$ cat config.mk
export PLATFORM = ihp-sg13g2
export DESIGN_NAME = ffsr_pulse_decoder
export DESIGN_NICKNAME = d
export VERILOG_FILES = /design/src/rtl/ffsr_pulse_pkg.sv /design/src/rtl/ffsr_pulse_window_ctr.sv /design/src/rtl/ffsr_pulse_decoder.sv
export SDC_FILE = /design/constraint.sdc
export NUM_CORES = 1
export LEC_CHECK = 0
export BUFFER_PORTS_ARGS = -buffer_cell sg13g2_buf_1
export CAP_MARGIN = 20
export CORE_AREA = 35 35 98 101
export CTS_CLUSTER_SIZE = 4
export DETAILED_ROUTE_END_ITERATION = 10
export DIE_AREA = 0 0 133 136
export PLACE_DENSITY = 0.6
export SLEW_MARGIN = 20
export SYNTH_ARGS = -nofsm -noshare
export SYNTH_HDL_FRONTEND = slang
export SYNTH_SLANG_ARGS = --single-unit
$ cat constraint.sdc
create_clock -name clk -period 0.9 [get_ports clk]
set_clock_uncertainty 0.05 [all_clocks]
set_input_delay 0.045 -clock clk [delete_from_list [all_inputs] [get_ports clk]]
set_output_delay 0.045 -clock clk [all_outputs]
set_load 0.05 [all_outputs]
$ cat src/rtl/ffsr_pulse_pkg.sv
// Shared definitions for the pulse encoder/decoder pair: decoder state type,
// default window length and an index-width helper.
package ffsr_pulse_pkg;

  localparam int PULSE_INPUT_SIZE = 16;

  typedef enum logic [1:0] {
    PDEC_IDLE   = 2'd0,
    PDEC_WINDOW = 2'd1,
    PDEC_DONE   = 2'd2
  } pdec_state_t;

  // Width of a 0..n-1 index; at least one bit so a 1-cycle window still works.
  function automatic int idx_width(input int n);
    return (n > 1) ? $clog2(n) : 1;
  endfunction

endpackage

$ cat src/rtl/ffsr_pulse_window_ctr.sv
// Window index counter: a down-counter of remaining samples with a terminal-count
// compare; t is presented as the up-counting sample index 0..SIZE-1.
module ffsr_pulse_window_ctr
  import ffsr_pulse_pkg::*;
#(
  parameter  int SIZE = PULSE_INPUT_SIZE,
  localparam int T_W  = idx_width(SIZE)
) (
  input  logic           clk,
  input  logic           rst,
  input  logic           load,
  input  logic           en,
  output logic [T_W-1:0] t,
  output logic           last
);

  localparam logic [T_W-1:0] T_MAX = T_W'(SIZE - 1);

  logic [T_W-1:0] rem;

  // Reloads itself on the terminal count so t reads 0 again after the window.
  always_ff @(posedge clk or negedge rst) begin
    if (!rst) begin
      rem <= T_MAX;
    end else if (load) begin
      rem <= T_MAX;
    end else if (en) begin
      rem <= (rem == '0) ? T_MAX : rem - T_W'(1);
    end
  end

  assign last = (rem == '0);
  assign t    = T_MAX - rem;

endmodule

$ cat src/rtl/ffsr_pulse_decoder.sv
// Pulse-count decoder: counts pulse samples over an INPUT_SIZE-cycle window and
// offers the total on a valid/ready port. FFSR_PULSE_FIRST_EN adds first-pulse capture.
//
//   state  | meaning
//   IDLE   | waiting for start; accumulator and window index held at 0
//   WINDOW | sampling pulse once per cycle at index t
//   DONE   | result presented with out_valid until handshake or clear
module ffsr_pulse_decoder
  import ffsr_pulse_pkg::*;
#(
  parameter  int INPUT_SIZE = PULSE_INPUT_SIZE,
  localparam int CNT_W      = $clog2(INPUT_SIZE + 1)
) (
  input  logic             clk,
  input  logic             rst,
  input  logic             start,
  input  logic             clear,
  input  logic             pulse,
  input  logic             out_ready,
  output logic             out_valid,
  output logic [CNT_W-1:0] count,
  output logic             busy
`ifdef FFSR_PULSE_FIRST_EN
  ,
  output logic [CNT_W-1:0] first_time,
  output logic             first_vld
`endif
);

  localparam int T_W = idx_width(INPUT_SIZE);

  pdec_state_t    state, state_nxt;
  logic [CNT_W-1:0] acc;
  logic           win_load;
  logic           win_en;
  logic           win_last;
`ifdef FFSR_PULSE_FIRST_EN
  logic [T_W-1:0] win_t;
`else
  logic [T_W-1:0] win_t_unused;
`endif

  assign win_load = (state == PDEC_IDLE) || clear;
  assign win_en   = (state == PDEC_WINDOW);

  ffsr_pulse_window_ctr #(
    .SIZE (INPUT_SIZE)
  ) u_window_ctr (
    .clk  (clk),
    .rst  (rst),
    .load (win_load),
    .en   (win_en),
`ifdef FFSR_PULSE_FIRST_EN
    .t    (win_t),
`else
    .t    (win_t_unused),
`endif
    .last (win_last)
  );

  always_ff @(posedge clk or negedge rst) begin
    if (!rst) begin
      state <= PDEC_IDLE;
    end else begin
      state <= state_nxt;
    end
  end

  always_comb begin
    state_nxt = state;
    case (state)
      PDEC_IDLE:   if (start)     state_nxt = PDEC_WINDOW;
      PDEC_WINDOW: if (win_last)  state_nxt = PDEC_DONE;
      PDEC_DONE:   if (out_ready) state_nxt = PDEC_IDLE;
      default:                    state_nxt = PDEC_IDLE;
    endcase
    // clear overrides both start and the output handshake
    if (clear) state_nxt = PDEC_IDLE;
  end

  // Accumulator is CNT_W wide so a full window of pulses cannot wrap.
  always_ff @(posedge clk or negedge rst) begin
    if (!rst) begin
      acc <= '0;
    end else if (win_load) begin
      acc <= '0;
    end else if (win_en && pulse) begin
      acc <= acc + CNT_W'(1);
    end
  end

`ifdef FFSR_PULSE_FIRST_EN
  always_ff @(posedge clk or negedge rst) begin
    if (!rst) begin
      first_time <= '0;
      first_vld  <= 1'b0;
    end else if (win_load) begin
      first_time <= '0;
      first_vld  <= 1'b0;
    end else if (win_en && pulse && !first_vld) begin
      first_time <= CNT_W'(win_t);
      first_vld  <= 1'b1;
    end
  end
`endif

  assign count     = acc;
  assign out_valid = (state == PDEC_DONE);
  assign busy      = (state != PDEC_IDLE);

endmodule
==> out/qor.txt, run 1 <==
worst-path cell chain = buf_4, nor2b_2, buf_1, nand3b_1, a21oi_1
core area = 0.00380 mm^2
worst setup path class = register to register
synth-to-layout area growth = 19.4%
placed cell area = 0.00127 mm^2
most frequent cells in the layout = buf_1, a21oi_1, dfrbpq_1
Iter 0 DRT Violations = 14
GRT Total Usage = 1.80%
port bufs = 12
max-cap viol count = 0
CP max-delay cell = dfrbpq_1
first-pass GRT wire length = 3500 um
DP HPWL = 1810 um
Hold WC Path Type = input port to register
Worst setup EP type = register
r2r startpoint = state[1]
DRC viols = 0
Die Ht = 136 um
TNS Setup = 0 ps
Syn Area/Cell = 16.5 um^2
DIE AREA = 0.0181 mm^2
Top Ports = 13
Clock Latency Late Sink = 160 ps
total power = 921 uW
diodes inserted = 0
Worst Path Max Fanout = 8
status = complete, no violations
Req. time, crit path = 890 ps
synthesized cell area = 0.00114 mm^2
synth unique cells = 25
leak pwr = 156 nW
maximum clock path buffer count = 2
Row Count = 16
commonest non-fill, non-tap cell in the layout = buf_1
CTS tree = done
Initial Utilization = 30.0%
max incr delay on CP = 200 ps
final core utilization = 35.8%
n_taps = 0
Post-Synthesis Cells = 69
nets = 104
Final Cell Area = 0.00136 mm^2
Yosys top cell by area = dfrbpq_1
hold wc startpoint = start
Crit. Startpoint = state[1]
H-tree depth = 1
Final GP Congestion = 0.467
total CTS buffers = 3
largest net degree at the start of global routing = 9
Die W = 133 um
Detail Route Antenna Nets = 0
Worst-Margin Slew = 232 ps
post-synth top area share = 47.2%
DR vias = 562
WL final = 2330 um
startpoint types = register
syn_nets = 75
First-pass DRT Iterations = 4
Final Hold Fails = 0
fillers = 258
VDD IR max = 5.02 mV
cell area power density = 676 mW/mm^2
Synth Warn # = 1
via/cell ratio = 5.79
unrepaired setup endpoints after global routing = true
Critical Path AT = 840 ps
count of pins over their slew limit = 0
period utilization = 94.1%
slew margin rel. = 90.8%
sequential-to-total area share from yosys stat = 47.2%
Root Buffer = buf_2
GRT overflow = 0
initial antenna violation count = 0
WL Metal4 = 52 um
Max Freq = 1180 MHz
Yosys reg bits = 11
Avg WL per Cell = 24.0 um
Clock transition at path regs = 60 ps
ratio of cells with drive above 1 in the final layout = 16.5%
Metal3 WL = 1100 um
Metal2 wire length = 1180 um
pins over their fanout limit = 0
Min Hold Slack = 18.9 ps
vias in the first global route = 579
Finish-stage setup viols = 0
min cycle time layout = 847 ps
synth top area cells = dfrbpq_1, a21oi_1, nand3b_1
clock sinks = 11
worst max-delay path: cells and delay by family, from the launching register on:
kind            cells  cell delay [ps]
compound gates      1               90
simple gates        2              190
buf+inv             2              200
flops               1              200
what timing repair did:
action,CTS,global route
resized for setup,2,2
endpoints found under the setup margin,3,10
setup buffers,4,3
hold buffers,0,0
pin swaps,0,1
cloned,0,0
layout make-up:
| cell class | instances | area, um^2 | area share [%] |
|---|---|---|---|
| inverters | 5 | 27.2 | 2.00 |
| repair buffers | 27 | 229 | 16.8 |
| flip-flops and latches | 11 | 546 | 40.1 |
| clock inverters | 1 | 5.44 | 0.399 |
| clock buffers | 3 | 27.2 | 2.00 |
| multi-input cells | 50 | 528 | 38.7 |
cell families after synthesis:
| logic type | count (synthesis) | share of synthesized area (%) |
|---|---|---|
| multiplexers | 2 | 3.18 |
| buffers and inverters | 8 | 7.15 |
| AO/OA/AOI/OAI | 15 | 12.6 |
| AND/OR/NAND/NOR | 33 | 29.9 |
| flip-flops | 11 | 47.2 |
flip-flops by register name, summed over array words and instances, names as in the netlist:
register / count
u_window_ctr.rem: 4
state: 2
count: 5
cell usage after synthesis:
library cell	count
nor2b_1	5
and2_1	3
a22oi_1	2
buf_8	2
or2_1	1
nand3_1	1
inv_1	5
a21oi_1	7
a21o_1	1
and4_1	1
mux2_1	2
nor4_2	1
buf_1	1
or3_1	1
nor2_1	2
nand2b_1	1
nor4_1	1
nor2b_2	1
nor3_1	5
nand2_1	3
nand3b_1	4
nand2b_2	1
o21ai_1	5
dfrbpq_1	11
nand4_1	2
power by group:
part,total [mW],internal (mW),switching (mW)
Combinational,0.0787,0.0327,0.0460
Sequential,0.672,0.667,0.00546
Clock,0.170,0.0699,0.0997
per-layer routing:
layer / part of all wire [%] / vias up / track usage, %
Metal3: 47 / 12 / 3.13
Metal1: - / 306 / -
Metal5: 0 / - / 0
Metal2: 50 / 244 / 4.18
Metal4: 2.2 / 0 / 0
final timing paths:
path,slack [ps],cells after the start,end
min in group asynchronous,80,1,count[0]
min reg2reg,280,2,count[2]
max,50,5,count[0]
max in group asynchronous,510,2,count[3]
min,20,3,state[0]
max reg2reg,50,5,count[0]
through the flow:
| stage | instances | setup WS (ps) |
|---|---|---|
| 5_1_grt | 97 | -1.41 |
| 3_3_place_gp | 86 | 48.5 |
| 6_report | 97 | 53.2 |
| 3_5_place_dp | 86 | 26.3 |
| 2_1_floorplan | 69 | -3.88 |
| 4_1_cts | 94 | 10.5 |
No activity file was read; power rests on OpenSTA's default activity.
==> inputs of run 2 (changes only) <==
ABC_CLOCK_PERIOD_IN_PS = 800   (was not set)
PLACE_DENSITY = 0.58   (was 0.6)
clock period = 0.8 ns   (was 0.9 ns; I/O delays follow)
==> out/qor.txt, run 2 (synthesis gave the netlist of run 1 again) <==
DP HPWL = 1840 um
total CTS buffers = 3
Die W = 133 um
Max Freq = 1180 MHz
Detail Route Antenna Nets = 0
clock sinks = 11
Row Count = 16
via/cell ratio = 5.66
Root Buffer = buf_2
min cycle time layout = 849 ps
diodes inserted = 0
first-pass GRT wire length = 3960 um
Finish-stage setup viols = 5
leak pwr = 147 nW
DRC viols = 0
CP max-delay cell = dfrbpq_2
Pint = 883 uW
count of pins over their slew limit = 0
worst reg2reg setup slack = -50 ps
largest net degree at the start of global routing = 9
Iter 0 DRT Violations = 57
commonest non-fill, non-tap cell in the layout = buf_1
ratio of cells with drive above 1 in the final layout = 29.6%
max-cap viol count = 0
maximum clock path buffer count = 2
FF+latch area = 550 um^2
nets = 115
unrepaired setup endpoints after global routing = true
synth-to-layout area growth = 35.3%
Crit. Startpoint = count[0]
Sw Share = 17.1%
Worst-Margin Slew = 226 ps
initial antenna violation count = 0
GRT Total Usage = 1.97%
Initial Utilization = 30.0%
First-pass DRT Iterations = 4
fillers = 249
DR vias = 611
WL final = 2600 um
pins over their fanout limit = 0
Crit path max-delay family = flip-flops
most frequent cells in the layout = buf_1, buf_2, a21oi_1, dfrbpq_2
Req. time, crit path = 810 ps
combinational share of power = 10.8%
VDD IR max = 4.81 mV
core area = 0.00380 mm^2
CP bufs+invs = 1
r2r startpoint = count[0]
slew margin rel. = 91.0%
GRT overflow = 0
Worst Setup EP = count[4]
period utilization = 106%
max incr delay on CP = 200 ps
total power = 1.07 mW
fin worst setup slack = -49.4 ps
share of power burned in registers = 70.8%
Top Ports = 13
Final Hold Fails = 0
Worst setup EP type = register
Die Ht = 136 um
Critical Path AT = 860 ps
cell area power density = 690 mW/mm^2
status = finished with violations
worst-path cell chain = nand3_1, buf_2, nor4_2, mux2_1
R2R cell count = 4
max reg flops = 5
Levels on crit path = 4
Clock Latency Late Sink = 170 ps
startpoint types = register
Clock transition at path regs = 70 ps
H-tree depth = 1
Switch Pwr = 182 uW
CTS tree = done
Clock Power Share = 18.4%
n_taps = 0
DIE AREA = 0.0181 mm^2
Hold WC Path Type = input port to register
Min Hold Slack = 9.44 ps
Multi-input gate area = 555 um^2
Worst Path Max Fanout = 2
Final GP Congestion = 0.472
Avg WL per Cell = 24.0 um
failing checks = setup timing
reg2reg end = count[4]
worst setup path class = register to register
port bufs = 12
vias in the first global route = 624
[run 2: changes by cell type in the layout (fill, tap and decap cells not counted)]
cell,previous run,this run
buf_8,1,4
nor3_1,5,2
dfrbpq_1,7,5
dfrbpq_2,4,6
dlygate4sd3_1,0,1
inv_2,0,1
nor3_2,0,3
buf_1,23,24
inv_1,6,5
a21oi_1,7,6
a21oi_2,0,1
buf_2,4,10
[run 2: power groups by stage]
stage	logic, mW	clock network [mW]	registers (mW)
after floorplan	0.0446	0	0.772
after global placement	0.0888	0	0.766
after detailed placement	0.0890	0	0.766
after CTS	0.105	0.205	0.753
after global routing	0.124	0.219	0.753
final	0.115	0.196	0.754
[run 2: metal layers]
metal | global-route usage (%) | vias to the layer above | wire [um]
Metal4 | 0 | 0 | 12
Metal3 | 3.54 | 6 | 1230
Metal5 | 0 | - | 0
Metal1 | - | 328 | -
Metal2 | 4.44 | 277 | 1350
[run 2: worst min-delay path: cells and delay by family]
kind,cells,cell delay [ps]
and+or+nand+nor,1,60
AOI/OAI and AO/OA,1,50
buffers and inverters,1,50
[run 2: timing repair]
action	CTS	global route
setup endpoints to repair	14	12
endpoints found under the hold margin	1	0
resized for setup	11	7
hold buffers	1	0
setup buffers	6	4
pin swaps	6	3
[run 2: worst min-delay path by stage]
| stage | cells after the start | start | slack (ps) | to |
|---|---|---|---|---|
| finish | 3 | out_ready | 9 | state[1] |
| global route | 3 | out_ready | 20 | state[1] |
| CTS | 3 | out_ready | 7 | state[1] |
| detailed placement | 3 | start | 170 | state[0] |
| global placement | 3 | start | 170 | state[0] |
| floorplan | 0 | rst | 90 | count[4] |
[run 2: per-stage QoR]
| stage | setup TNS [ps] | std cells | util [%] | cell area, um^2 | worst slack (ps) |
|---|---|---|---|---|---|
| final | -150 | 108 | 40.6 | 1540 | -49.4 |
| after global placement | -122 | 94 | 35.3 | 1340 | -32.5 |
| after CTS | -116 | 104 | 38.7 | 1470 | -27.4 |
| after floorplan | -251 | 69 | - | 1150 | -104 |
| after detailed placement | -194 | 94 | 35.3 | 1340 | -32.8 |
| after global routing | -456 | 108 | 40.6 | 1540 | -78.4 |
[run 2: layout make-up]
cell class	instances	share of cell area, %
clock inverter	1	0.353
multi-input combinational	50	36.0
clock buffer	3	1.76
inverter	5	1.88
sequential	11	35.6
timing repair buffer	38	24.4
==> inputs of run 3 (changes only) <==
BUFFER_PORTS_ARGS = -buffer_cell sg13g2_buf_2   (was -buffer_cell sg13g2_buf_1)
==> out/qor.txt, run 3 (synthesis gave the netlist of run 1 again) <==
max-cap viol count = 0
FF+latch area = 550 um^2
nets = 115
DIE AREA = 0.0181 mm^2
Top Ports = 13
Root Buffer = buf_2
n_taps = 0
slew margin rel. = 94.0%
total power = 1.07 mW
fillers = 243
first-pass GRT wire length = 3750 um
Hold WC Path Type = input port to register
Metal2 wire length = 1290 um
Finish-stage setup viols = 9
failing checks = setup timing
DRC viols = 0
reg2reg end = count[1]
min cycle time layout = 864 ps
Die Ht = 136 um
Iter 0 DRT Violations = 19
Worst Path Max Fanout = 4
Detail Route Antenna Nets = 0
clock sinks = 11
worst setup path class = register to register
leak pwr = 148 nW
Crit. Startpoint = state[1]
cell area power density = 682 mW/mm^2
worst reg2reg setup slack = -60 ps
Final GP Congestion = 0.470
final core utilization = 41.4%
most frequent cells in the layout = buf_2, buf_1, a21oi_1, dfrbpq_2
unrepaired setup endpoints after global routing = true
ratio of cells with drive above 1 in the final layout = 37.0%
pins over their fanout limit = 0
Avg WL per Cell = 23.1 um
VDD IR max = 4.09 mV
Multi-input gate area = 552 um^2
WL final = 2490 um
maximum clock path buffer count = 2
R2R cell count = 4
Clock Latency Late Sink = 170 ps
largest net degree at the start of global routing = 9
Metal3 WL = 1180 um
total CTS buffers = 3
core area = 0.00380 mm^2
diodes inserted = 0
Row Count = 16
vias in the first global route = 608
TNS Setup = -307 ps
Final Hold Fails = 0
Die W = 133 um
via/cell ratio = 5.65
synth-to-layout area growth = 38.0%
max reg flops = 5
Worst setup EP type = register
DP HPWL = 1810 um
GRT Total Usage = 1.89%
Initial Utilization = 30.0%
period utilization = 108%
startpoint types = register
GRT overflow = 0
Worst-Margin Slew = 149 ps
DR vias = 610
count of pins over their slew limit = 0
WL Metal4 = 32 um
hold depth = 3
First-pass DRT Iterations = 3
port bufs = 12
r2r startpoint = state[1]
status = finished with violations
fin worst setup slack = -64.4 ps
Req. time, crit path = 800 ps
Clock transition at path regs = 70 ps
initial antenna violation count = 0
H-tree depth = 1
Worst Setup EP = count[1]
Max Freq = 1160 MHz
commonest non-fill, non-tap cell in the layout = buf_2
CTS tree = done
Min Hold Slack = 9.31 ps
Critical Path AT = 860 ps
run 3: worst min-delay path by stage:
stage | start | to
floorplan | rst | count[4]
CTS | out_ready | state[1]
global route | out_ready | state[1]
global placement | clear | state[0]
detailed placement | clear | state[0]
finish | out_ready | state[1]
run 3: metal layers:
metal | track usage, % | part of all wire, %
Metal2 | 4.23 | 52
Metal3 | 3.42 | 47
Metal4 | 0 | 1.3
Metal5 | 0 | 0
run 3: what timing repair did:
action                                  4_1_cts  5_1_grt
endpoints found under the setup margin       12       13
hold buffers                                  2        0
pin swaps                                     6        9
setup buffers                                 6        5
endpoints found under the hold margin         1        0
gates resized for setup                      12        7
run 3: layout make-up:
cell class / instances / area share [%]
Multi-Input combinational cell: 50 / 35.0
Sequential cell: 11 / 34.9
Timing Repair Buffer: 38 / 26.2
Inverter: 5 / 1.84
Clock buffer: 3 / 1.73
Clock inverter: 1 / 0.346
run 3: report_power, final:
part	switching [mW]	internal [mW]
clock network	0.128	0.0791
logic	0.0593	0.0539
registers	0.00409	0.749
total	0.192	0.882
run 3: worst max-delay path: stages, from the launching register on:
cell      delay [ps]
dfrbpq_2         230
nand2b_2         140
buf_2            100
or3_1            150
a21oi_2           70
run 3: stage by stage:
step / cells / setup slack, ps / instance area (um^2)
after floorplan: 69 / -104 / 1150
after global placement: 92 / -59.0 / 1310
after detailed placement: 92 / -73.1 / 1310
after CTS: 103 / -34.6 / 1470
after global routing: 108 / -110 / 1570
final: 108 / -64.4 / 1570
